<file path="config.mk">
export PLATFORM = asap7
export DESIGN_NAME = switch_regfile_alu
export DESIGN_NICKNAME = d
export VERILOG_FILES = /design/src/rtl/switch_regfile_alu.sv
export SDC_FILE = /design/constraint.sdc
export NUM_CORES = 1
export LEC_CHECK = 0
export BUFFER_PORTS_ARGS = -buffer_cell BUFx4_ASAP7_75t_R
export CAP_MARGIN = 20
export CORE_AREA = 1 1 13.2 22.4
export CORNER = TC
export DETAILED_ROUTE_END_ITERATION = 8
export DIE_AREA = 0 0 14.2 23.4
export GPL_ROUTABILITY_DRIVEN = 0
export PLACE_DENSITY = 0.93
export SLEW_MARGIN = 30
export SYNTH_ARGS = -nofsm -noshare
export SYNTH_HDL_FRONTEND = slang
export SYNTH_SLANG_ARGS = --single-unit
</file>
<file path="constraint.sdc">
# times in ps, capacitances in fF
create_clock -name Clock -period 1914 [get_ports Clock]
set_clock_uncertainty 15 [all_clocks]
set_input_delay 382.8 -clock Clock [delete_from_list [all_inputs] [get_ports Clock]]
set_output_delay 382.8 -clock Clock [all_outputs]
set_load 0.5 [all_outputs]
</file>
<file path="src/rtl/switch_regfile_alu.sv">
// Switch-driven register file with a 4-state ALU sequencer and a seven-segment register view.
// Optional build macro SWITCH_ALU_ROTATE_EN turns op 111 from CLR into rotate-left.
module switch_regfile_alu #(
  parameter int WIDTH = 16,
  parameter int NREGS = 4,
  parameter int AW    = $clog2(NREGS)
) (
  input  logic                     Clock,
  input  logic                     Reset,
  input  logic [WIDTH-1:0]         SW_data,
  input  logic [AW-1:0]            dst,
  input  logic [AW-1:0]            src,
  input  logic [2:0]               op,
  input  logic                     go,
  input  logic [AW-1:0]            disp_sel,
  output logic                     ready,
  output logic                     done,
  output logic [3:0]               flags,
  output logic [7*(WIDTH/4)-1:0]   HEX
);

  localparam int NDIG = WIDTH / 4;

  typedef enum logic [1:0] {IDLE, READ, EXEC, WRITE} state_t;

  state_t           state;
  logic [WIDTH-1:0] regs [NREGS];
  logic [2:0]       opLat;
  logic [AW-1:0]    dstLat;
  logic [AW-1:0]    srcLat;
  logic [WIDTH-1:0] dataLat;
  logic [WIDTH-1:0] opA;
  logic [WIDTH-1:0] opB;
  logic [WIDTH-1:0] resHold;
  logic [3:0]       flagHold;

  logic [WIDTH:0]   sum;
  logic [WIDTH-1:0] diff;
  logic [WIDTH-1:0] aluRes;
  logic             aluC;
  logic             aluV;
  logic [WIDTH-1:0] dispVal;

  function automatic logic [6:0] seg7(input logic [3:0] nib);
    logic [6:0] s;
    case (nib)
      4'h0: s = 7'b1000000;
      4'h1: s = 7'b1111001;
      4'h2: s = 7'b0100100;
      4'h3: s = 7'b0110000;
      4'h4: s = 7'b0011001;
      4'h5: s = 7'b0010010;
      4'h6: s = 7'b0000010;
      4'h7: s = 7'b1111000;
      4'h8: s = 7'b0000000;
      4'h9: s = 7'b0010000;
      4'hA: s = 7'b0001000;
      4'hB: s = 7'b0000011;
      4'hC: s = 7'b1000110;
      4'hD: s = 7'b0100001;
      4'hE: s = 7'b0000110;
      default: s = 7'b0001110;
    endcase
    return s;
  endfunction

  // SUB reports borrow-not in C, so C=1 whenever A>=B unsigned
  always_comb begin
    sum    = {1'b0, opA} + {1'b0, opB};
    diff   = opA - opB;
    aluRes = '0;
    aluC   = 1'b0;
    aluV   = 1'b0;
    case (opLat)
      3'b000: aluRes = dataLat;
      3'b001: aluRes = opB;
      3'b010: begin
        aluRes = sum[WIDTH-1:0];
        aluC   = sum[WIDTH];
        aluV   = (opA[WIDTH-1] == opB[WIDTH-1]) && (sum[WIDTH-1] != opA[WIDTH-1]);
      end
      3'b011: begin
        aluRes = diff;
        aluC   = (opA >= opB);
        aluV   = (opA[WIDTH-1] != opB[WIDTH-1]) && (diff[WIDTH-1] != opA[WIDTH-1]);
      end
      3'b100: aluRes = opA & opB;
      3'b101: aluRes = opA | opB;
      3'b110: aluRes = opA ^ opB;
      3'b111: begin
`ifdef SWITCH_ALU_ROTATE_EN
        aluRes = {opA[WIDTH-2:0], opA[WIDTH-1]};
        aluC   = opA[WIDTH-1];
`else
        aluRes = '0;
`endif
      end
    endcase
  end

  always_comb begin
    dispVal = regs[disp_sel];
    HEX     = '0;
    for (int k = 0; k < NDIG; k++) begin
      HEX[7*k +: 7] = seg7(dispVal[4*k +: 4]);
    end
  end

  // Operands are captured in READ, so dst==src sees the pre-write value
  always_ff @(posedge Clock or posedge Reset) begin
    if (Reset) begin
      state    <= IDLE;
      ready    <= 1'b1;
      done     <= 1'b0;
      flags    <= '0;
      opLat    <= '0;
      dstLat   <= '0;
      srcLat   <= '0;
      dataLat  <= '0;
      opA      <= '0;
      opB      <= '0;
      resHold  <= '0;
      flagHold <= '0;
      for (int i = 0; i < NREGS; i++) begin
        regs[i] <= '0;
      end
    end else begin
      done <= 1'b0;
      case (state)
        IDLE: begin
          if (go) begin
            opLat   <= op;
            dstLat  <= dst;
            srcLat  <= src;
            dataLat <= SW_data;
            ready   <= 1'b0;
            state   <= READ;
          end
        end
        READ: begin
          opA   <= regs[dstLat];
          opB   <= regs[srcLat];
          state <= EXEC;
        end
        EXEC: begin
          resHold  <= aluRes;
          flagHold <= {aluRes[WIDTH-1], (aluRes == '0), aluC, aluV};
          state    <= WRITE;
        end
        WRITE: begin
          regs[dstLat] <= resHold;
          flags        <= flagHold;
          done         <= 1'b1;
          ready        <= 1'b1;
          state        <= IDLE;
        end
        default: state <= IDLE;
      endcase
    end
  end

endmodule
</file>
# == Word-level counts from Yosys, hierarchy flattened ==
# Memories as Yosys holds them, arrays and structs flattened.
# Cells that the tools add are included.
# op_classes
add_sub_neg,2
order_cmp,5
n_eq_ne,15
muxes,20
bitwise,6
n_reduce_logical,9
# op_table
op,n
one-hot mux 16 bit (8 select lines),1
2-to-1 mux 16 bit,7
binary-select mux 16 bit (select 2 bit),3
bitwise mux 64 bit,1
demux 16 bit (select 2 bit),1
adder 16 x 16 -> 17 bit,1
bitwise AND 16 bit,1
>= comparator 16 bit,1
zero test 16 bit,1
OR 16 bit,1
subtractor 16 bit,1
bitwise XOR 16 bit,1
"== test 3 bit, second input constant",4
">= comparator 3 bit, second input constant",3
inverter 2 -> 3 bit,3
one-hot mux 2 bit (4 select lines),1
"== test 3 x 2 -> 1 bit, second input constant",2
one-hot mux 1 bit (2 select lines),3
"== test 2 bit, second input constant",2
AND reduction 2 bit,2
"== test 3 x 1 -> 1 bit, second input constant",1
logical AND 1 bit,3
zero test 3 bit,1
"< comparator 3 x 1 -> 1 bit, second input constant",1
8 further kinds,11
# totals
register_bits,147
rom_bits,448
in_bits,28
output_inout_bits,34
word_cells,77
memories,4
# mem_list
name,depth,word_bits,rd,rd_ports_with_merged_regs,write_ports,line,rtl
(name not given),16,7,1,0,0,46,case (nib)
(name not given),16,7,1,0,0,46,
(name not given),16,7,1,0,0,46,
(name not given),16,7,1,0,0,46,

# == Logic depth before layout (Yosys ltp) ==
# Gate-level depths: netlist of run 1.
# depth
word_depth,6
mapped_depth,14
ltp_nobuf,13

# == Worst setup path after synthesis of run 1 ==
# OpenSTA, ideal clock, no wires.
# synth_path
path_type,input-to-output
from,in disp_sel[1]
to,out HEX[19]
arrival_ps,646.9
t_required_ps,1516.2
setup_slack_ps,869.3
stages,8
path_buffers,3
path_cell_list,BUFx2 > BUFx2 > BUFx2 > OA211x2 > NOR2x1 > NOR2x1 > AO21x1 > AO32x1
# synth_between
elab_chain_cells,5
# synth_rtl
item,line,rtl
"start, declared",15,"input logic [AW-1:0] disp_sel,"
inverter 2 -> 3 bit (implied by the code),102,dispVal = regs[disp_sel];
binary-select mux 16 bit (select 2 bit),102,
2-to-1 mux 16 bit (implied by the code) (2 in series),102,
memory read (16 x 7 bit),n/a,
"end, declared",19,output logic [7*(WIDTH/4)-1:0] HEX
# Every way passes these cells. The select of a mux whose other input is x is not followed.

# == Worst setup path in the final report of run 1 ==
# layout_path
from,in disp_sel[1]
to,out HEX[3]
# The elaborated chain is that of the path after synthesis.

==> impl_metrics.ini, run 1 <==
[die]
io_pins = 62
dieHeight_um = 23.4
core-area_um2 = 256
rows = 78
die_w_um = 14.2
start_util_pct = 64.3
die-area_um2 = 332

[place]
port_buffers = 61
dp_hpwl_mm = 2.60
placed_cell_area_um2 = 175
dpl.cell_count = 1538

[drt]
drt-initial-drc-count = 344
vias = 12500
finalWirelength_mm = 3.60
wire_per_inst_um = 2.29
ant_nets = 0
firstDrtPassIters = 4
drc = 0
viasPerCell = 7.97

[synthesis]
synth_seq_cells = 146
synth_top_area_share_pct = 33.6
avgSynthCellArea_um2 = 0.129
ys_types = 41
yosysWarningCount = 1
synthCells = 1271
netlist_area_um2 = 165
ys_top_cells_by_area = DFFASRHQNx1, NAND2x1, OA21x2
seq_area_frac_synth_pct = 33.6
yosys.area.top_type = DFFASRHQNx1

[cts]
cts_max_path_buffers = 2
root_buffer = BUFx4
clock_latency_ps = 87
cts_resized = 0
numCtsBuffers = 17
postCtsSetupBuffers = 0
htreeDepth = 4
cts_tree = built
cts_sinks = 146
ctsHoldBuffers = 0
path_clk_slew_ps = 14

[sta]
worstMarginPinSlew_ps = 209
timing_hold_violations_final = 0
holdWs_ps = 44.5
slew_headroom_pct = 34.7
finalSetupTns_ps = 0
min_period_ps = 1111
period_share_pct = 58.1
maxClockFrequency_ghz = 0.900
slew_violations = 0
grt_setup_unrepaired = false
setup_viol = 0

[hold_path]
worstHoldPathType = register to register

[cells_and_area]
layout-drive-gt1-share_pct = 37.8
area_delta_synth_final_pct = 9.94
diodes = 0
final_common_cell = NAND2x1
final_cell_mix = NAND2x1, DFFASRHQNx1, TIEHIx1
nets = 1436
design_area_um2 = 181
fillCellCount = 1270
stdcell_count = 1573

[grt]
gr-usage-all-layers_pct = 13.4
grt_max_degree = 114
first_global_vias = 11400
grt_pass1_wl_mm = 5.69
overflow = 0

[power]
p_per_area_mw_per_mm2 = 4750
total_power_uw = 859
p_leak_nw = 128
peakVddDrop_mv = 1.32

[worst_setup_path]
cp_max_fo = 64
end_kind = output pin
crit_required_ps = 1516
critPathArrivalTime_ps = 713
critPathLaunchType = input port
path_class = input port to output pin

[run_status]
outcome = complete, no violations

[flow_run]
cap_violations = 0
through the flow:
step | worst slack (ps) | util [%]
5_1_grt | 793 | 70.7
3_3_place_gp | 819 | 68.3
4_1_cts | 809 | 70.3
2_1_floorplan | 869 | -
6_report | 803 | 70.7
3_5_place_dp | 809 | 68.3
sequential cells by signal, summed over array words and instances, names as in the netlist:
name and cells:
regs 64, dataLat 16, opA 16, opB 16
resHold 16, flags 4, flagHold 3, opLat 3
dstLat 2, srcLat 2, state 2, done 1
ready 1
power by group:
part	leakage, nW	internal [mW]	switching (mW)
clock network	7.32	0.0502	0.0355
registers	27.1	0.163	0.0772
logic	93.7	0.280	0.253
critical path, cell delays in order:
cell and delay (ps):
BUFx4 74, NAND2x1 17, OA211x2 41, AO21x1 44, INVx1 41, AND3x1 39
OR3x1 20, OA21x2 21, BUFx4 22
synth_stat cells:
cell,n
AO221x1,8
AND2x2,118
OA22x2,9
NOR2x1,25
AOI211x1,6
OAI22x1,4
OAI21x1,14
BUFx3,6
OA222x2,25
BUFx6f,1
INVx1,103
AOI22x1,6
OR5x1,2
AO32x1,19
AND3x1,21
FAx1,3
AO22x1,2
AOI221x1,3
BUFx4,1
TIEHIx1,1
AOI21x1,72
AND4x1,8
NAND3x1,4
NAND2x1,152
AO31x2,1
OR4x1,5
XOR2x2,3
OR4x2,1
XNOR2x2,26
AND5x1,2
DFFASRHQNx1,146
AO211x2,1
OR2x2,27
OA211x2,71
BUFx2,93
AO21x1,107
MAJx2,19
XNOR2x1,1
OR3x1,23
OA221x2,4
OA21x2,128
worst paths after layout:
check                                         from                       to  slack (ps)  depth (start not counted)
setup / recovery                       disp_sel[1]                   HEX[3]         803                          9
hold / removal             flagHold[0]$_DFFE_PP0P_  flagHold[0]$_DFFE_PP0P_          45                          1
setup reg to reg              opLat[1]$_DFFE_PP0P_  flagHold[2]$_DFFE_PP0P_        1303                          9
hold reg to reg            flagHold[0]$_DFFE_PP0P_  flagHold[0]$_DFFE_PP0P_          45                          1
max in group asynchronous                    Reset  flagHold[2]$_DFFE_PP0P_        1430                          4
min in group asynchronous                    Reset    srcLat[1]$_DFFE_PP0P_         298                          2
metal layers:
| metal | track usage [%] | share of wire (%) | up-vias | wire length, µm |
|---|---|---|---|---|
| M5 | 4.31 | 3.3 | 0 | 120 |
| M2 | 27.2 | 30 | 6929 | 1100 |
| M6 | 0 | 0 | 0 | 0 |
| M3 | 31.1 | 56 | 957 | 2030 |
| M4 | 2.12 | 9.9 | 91 | 356 |
| M7 | 0 | 0 | - | 0 |
| M1 | - | - | 4563 | - |
cells by family after synthesis:
kind of cell	after synthesis	synth area share [%]
buffers and inverters	204	7.33
AO/OA/AOI/OAI	480	33.2
AND/OR/NAND/NOR	388	21.0
adder cells (fa/ha/maj)	22	1.89
other	1	0.0266
flip-flops	146	33.6
XOR/XNOR	30	2.93
layout make-up:
class / count / area (µm²) / share of cell area (%)
Inverter: 103 / 4.55 / 2.51
Clock buffer: 24 / 4.58 / 2.53
Tie cell: 146 / 6.39 / 3.53
Clock inverter: 7 / 0.539 / 0.298
Timing Repair Buffer: 71 / 7.86 / 4.34
Sequential cell: 146 / 55.3 / 30.6
Tap cell: 156 / 4.55 / 2.51
Multi-Input combinational cell: 920 / 97.1 / 53.7
(Power assumes the default switching activity.)
==> run 2: changes to the inputs <==
--- a/config.mk
+++ b/config.mk
@@ -7,12 +7,12 @@
 export LEC_CHECK = 0
 export BUFFER_PORTS_ARGS = -buffer_cell BUFx4_ASAP7_75t_R
 export CAP_MARGIN = 20
-export CORE_AREA = 1 1 13.2 22.4
+export CORE_AREA = 1 1 14 23.8
 export CORNER = TC
 export DETAILED_ROUTE_END_ITERATION = 8
-export DIE_AREA = 0 0 14.2 23.4
+export DIE_AREA = 0 0 15 24.8
 export GPL_ROUTABILITY_DRIVEN = 0
-export PLACE_DENSITY = 0.93
+export PLACE_DENSITY = 0.87
 export SLEW_MARGIN = 30
 export SYNTH_ARGS = -nofsm -noshare
 export SYNTH_HDL_FRONTEND = slang
==> constraint.sdc (replaced) <==
# times in ps, capacitances in fF
create_clock -name Clock -period 895 [get_ports Clock]
set_clock_uncertainty 15 [all_clocks]
set_input_delay 179 -clock Clock [delete_from_list [all_inputs] [get_ports Clock]]
set_output_delay 179 -clock Clock [all_outputs]
set_load 0.5 [all_outputs]
==> impl_metrics.ini, run 2 (synthesis gave the netlist of run 1 again) <==
[run_status]
outcome = complete, no violations

[grt]
m2_usage_pct = 23.4
grt_pass1_wl_mm = 5.75
grt_max_degree = 82
overflow = 0
gr-usage-all-layers_pct = 12.0
m3_usage_pct = 28.9
first_global_vias = 11300
grtUsagem4_pct = 2.29
top_usage_layer = M3

[worst_setup_path]
cp_max_fo = 64
critPathLaunchType = input port
end_kind = output pin
slowest_delay_ps = 73
path_class = input port to output pin
crit_buf_inv = 3
cp_slowest_cell = BUFx4
critPathArrivalTime_ps = 511
crit_chain = BUFx4 -> NAND2x1 -> OA211x2 -> AO21x1 -> INVx1 -> AND3x1 -> AO21x1 -> OA21x2 -> BUFx4
crit_required_ps = 701
cpLargestDelayFamily = buffers and inverters

[sta]
period_share_pct = 78.8
holdWs_ps = 46.8
timing_hold_violations_final = 0
grt_setup_unrepaired = false
worstMarginPinSlew_ps = 209
min_period_ps = 705
setup_viol = 0
slew_violations = 0
finalSetupTns_ps = 0
maxClockFrequency_ghz = 1.42
slew_headroom_pct = 34.8

[die]
start_util_pct = 56.0
rows = 84
die_w_um = 15
core-area_um2 = 294
dieHeight_um = 24.8
io_pins = 62
die-area_um2 = 372

[drt]
viasPerCell = 7.87
wire_per_inst_um = 2.33
drt-initial-drc-count = 301
finalWirelength_mm = 3.68
drc = 0
firstDrtPassIters = 4
vias = 12500
ant_nets = 0

[cells_and_area]
layout-drive-gt1-share_pct = 37.8
fin_util_pct = 62.2
area_delta_synth_final_pct = 11.1
multiInputGateArea_um2 = 97.1
final_common_cell = NAND2x1
largest-register = regs
nets = 1435
final_cell_mix = NAND2x1, DFFASRHQNx1, TIEHIx1
seq_area_um2 = 55.3
diodes = 0
fillCellCount = 1479
largest_register_ffs = 64

[flow_run]
cap_violations = 0

[power]
p_leak_nw = 131
p_per_area_mw_per_mm2 = 10400
peakVddDrop_mv = 2.78

[cts]
cts_tree = built
root_buffer = BUFx8
cts_max_path_buffers = 2
path_clk_slew_ps = 12
postCtsSetupBuffers = 0
cts_resized = 0
cts_sinks = 146
ctsHoldBuffers = 0
clock_latency_ps = 84
htreeDepth = 4
numCtsBuffers = 17

[place]
dp_hpwl_mm = 2.70
port_buffers = 61

[hold_path]
worstHoldPathType = register to register
## run 2: cell count changes in the layout (fill, tap and decap cells not counted)
cell,before,now
BUFx4,62,61
BUFx3,5,7
BUFx24,1,0
BUFx16f,1,16
BUFx8,3,8
INVx4,3,1
INVx3,5,1
BUFx2,1,3
BUFx6f,3,2
BUFx10,19,3
## run 2: per-stage QoR
step	area (µm²)	instances	power, mW	setup WS, ps
after global routing	183	1584	1.96	182
after CTS	183	1584	1.90	196
after detailed placement	175	1553	1.64	197
final	183	1584	1.91	190
after floorplan	171	1416	1.50	146
after global placement	175	1551	1.62	204
## run 2: area by class of cell
class,count,share of cell area (%)
Multi-Input combinational cell,920,53.1
Sequential cell,146,30.3
Clock buffer,30,4.03
Timing Repair Buffer,70,3.90
Tie cell,146,3.49
Tap cell,168,2.68
Inverter,103,2.49
Clock inverter,1,0.0399
## run 2: where the power goes
part           switching [mW]  total (mW)  internal (mW)  leakage, nW
combinational           0.546        1.15          0.599         92.5
clock                  0.0821       0.252          0.169         11.3
sequential              0.162       0.512          0.350         27.1
## run 2: worst paths after layout
check                                         from                       to  slack, ps  cells after the start
max in group asynchronous                    Reset      opA[12]$_DFFE_PP0P_        551                      3
hold reg to reg            flagHold[0]$_DFFE_PP0P_  flagHold[0]$_DFFE_PP0P_         47                      1
setup reg to reg              opLat[1]$_DFFE_PP0P_  flagHold[2]$_DFFE_PP0P_        271                      9
min in group asynchronous                    Reset   dataLat[2]$_DFFE_PP0P_        122                      2
hold / removal             flagHold[0]$_DFFE_PP0P_  flagHold[0]$_DFFE_PP0P_         47                      1
setup / recovery                       disp_sel[1]                   HEX[1]        190                      9
## run 2: per-layer routing
| layer | up-vias | wire, µm |
|---|---|---|
| M7 | - | 0 |
| M6 | 0 | 1 |
| M5 | 4 | 100 |
| M4 | 106 | 321 |
| M3 | 802 | 2130 |
| M2 | 7000 | 1130 |
| M1 | 4561 | - |
==> run 3: changes to the inputs <==
--- a/config.mk
+++ b/config.mk
@@ -7,12 +7,12 @@
 export LEC_CHECK = 0
 export BUFFER_PORTS_ARGS = -buffer_cell BUFx4_ASAP7_75t_R
 export CAP_MARGIN = 20
-export CORE_AREA = 1 1 14 23.8
+export CORE_AREA = 1 1 13.4 22.7
 export CORNER = TC
 export DETAILED_ROUTE_END_ITERATION = 8
-export DIE_AREA = 0 0 15 24.8
+export DIE_AREA = 0 0 14.4 23.7
 export GPL_ROUTABILITY_DRIVEN = 0
-export PLACE_DENSITY = 0.87
+export PLACE_DENSITY = 0.9
 export SLEW_MARGIN = 30
 export SYNTH_ARGS = -nofsm -noshare
 export SYNTH_HDL_FRONTEND = slang
==> constraint.sdc (replaced) <==
# times in ps, capacitances in fF
create_clock -name Clock -period 740 [get_ports Clock]
set_clock_uncertainty 15 [all_clocks]
set_input_delay 148 -clock Clock [delete_from_list [all_inputs] [get_ports Clock]]
set_output_delay 148 -clock Clock [all_outputs]
set_load 0.5 [all_outputs]
==> impl_metrics.ini, run 3 (synthesis gave the netlist of run 1 again) <==
[sta]
finalSetupTns_ps = 0
period_share_pct = 86.2
slew_violations = 0
maxClockFrequency_ghz = 1.57
timing_hold_violations_final = 0
holdWs_ps = 44.6
slew_headroom_pct = 34.0
grt_setup_unrepaired = false
min_period_ps = 638
setup_viol = 0
worstMarginPinSlew_ps = 211

[cells_and_area]
fin_util_pct = 68.5
nets = 1442
diodes = 0
fillCellCount = 1336
largest_register_ffs = 64
final_common_cell = NAND2x1
largest-register = regs
area_delta_synth_final_pct = 11.3
layout-drive-gt1-share_pct = 38.1
final_cell_mix = NAND2x1, DFFASRHQNx1, TIEHIx1
design_area_um2 = 183

[worst_setup_path]
r2r_start = opB[2]$_DFFE_PP0P_
crit_required_ps = 577
path_class = input port to output pin
end_kind = output pin
critPathLaunchType = input port
crit_path_start = disp_sel[1]
critPathArrivalTime_ps = 475
cp_max_fo = 64

[cts]
path_clk_slew_ps = 12
numCtsBuffers = 17
root_buffer = BUFx8
cts_sinks = 146
cts_max_path_buffers = 2
postCtsSetupBuffers = 0
cts_resized = 0
ctsHoldBuffers = 0
htreeDepth = 4
cts_tree = built
clock_latency_ps = 80

[hold_path]
worstHoldPathType = register to register
hold_start = flagHold[0]$_DFFE_PP0P_

[die]
die-area_um2 = 341
core-area_um2 = 267
rows = 80
die_w_um = 14.4
dieHeight_um = 23.7
start_util_pct = 61.6
io_pins = 62

[drt]
drt-m2-wl_mm = 1.07
ant_nets = 0
wire_per_inst_um = 2.26
route.m4.wl_um = 361
firstDrtPassIters = 6
dr_wl_m3_mm = 2.00
vias = 12500
viasPerCell = 7.92
finalWirelength_mm = 3.57
drt-initial-drc-count = 289
drc = 0

[grt]
first_global_vias = 11200
grt_max_degree = 75
gr-usage-all-layers_pct = 12.7
overflow = 0
grt_pass1_wl_mm = 5.62

[power]
p_per_area_mw_per_mm2 = 12600
total_power_mw = 2.30
p_leak_nw = 132
peakVddDrop_mv = 3.41

[place]
dp_hpwl_mm = 2.63
port_buffers = 61
placed_cell_area_um2 = 176

[run_status]
outcome = complete, no violations

[flow_run]
cap_violations = 0
[run 3: changes by cell type in the layout (fill, tap and decap cells not counted)]
cell	delta
INVx3	+1
INVx4	+4
BUFx3	+5
BUFx6f	+2
BUFx8	-3
BUFx2	-2
[run 3: through the flow]
stage	instances	worst slack [ps]
5_1_grt	1583	91.8
3_5_place_dp	1550	108
3_3_place_gp	1550	115
2_1_floorplan	1416	21.7
4_1_cts	1581	108
6_report	1583	102
[run 3: path summary, 6_finish.rpt]
check,slack [ps],cells past startpoint,end
min in group asynchronous,91,2,regs[32]$_DFFE_PP0P_
setup reg to reg,160,13,flagHold[2]$_DFFE_PP0P_
max in group asynchronous,478,3,dataLat[14]$_DFFE_PP0P_
hold / removal,45,1,flagHold[0]$_DFFE_PP0P_
setup / recovery,102,9,HEX[8]
hold reg to reg,45,1,flagHold[0]$_DFFE_PP0P_
[run 3: where the power goes]
group,switching (mW),total (mW),internal [mW]
combinational,0.671,1.40,0.728
sequential,0.181,0.604,0.423
clock,0.105,0.296,0.192
total,0.956,2.30,1.34
[run 3: worst max-delay path, stage by stage]
cell	delay, ps
BUFx4	71
NAND2x1	16
OA211x2	40
AO21x1	43
INVx1	41
AND3x1	40
AO21x1	22
OA21x2	22
BUFx4	22
[run 3: per-layer routing]
| layer | vias up | global-route usage, % | share of wire (%) |
|---|---|---|---|
| M7 | - | 0 | 0 |
| M6 | 0 | 0 | 0 |
| M5 | 0 | 4.37 | 3.9 |
| M4 | 109 | 2.27 | 10 |
| M3 | 911 | 29.2 | 56 |
| M2 | 6942 | 25.8 | 30 |
| M1 | 4574 | - | - |
[run 3: final cells by class]
| cell class | count | area, µm² | area share (%) |
|---|---|---|---|
| tie | 146 | 6.39 | 3.49 |
| multi-input combinational | 920 | 97.1 | 53.0 |
| timing repair buffer | 77 | 7.86 | 4.29 |
| clock inverter | 6 | 0.496 | 0.271 |
| tap | 160 | 4.67 | 2.55 |
| clock buffer | 25 | 6.69 | 3.66 |
| inverter | 103 | 4.55 | 2.48 |
| sequential | 146 | 55.3 | 30.2 |
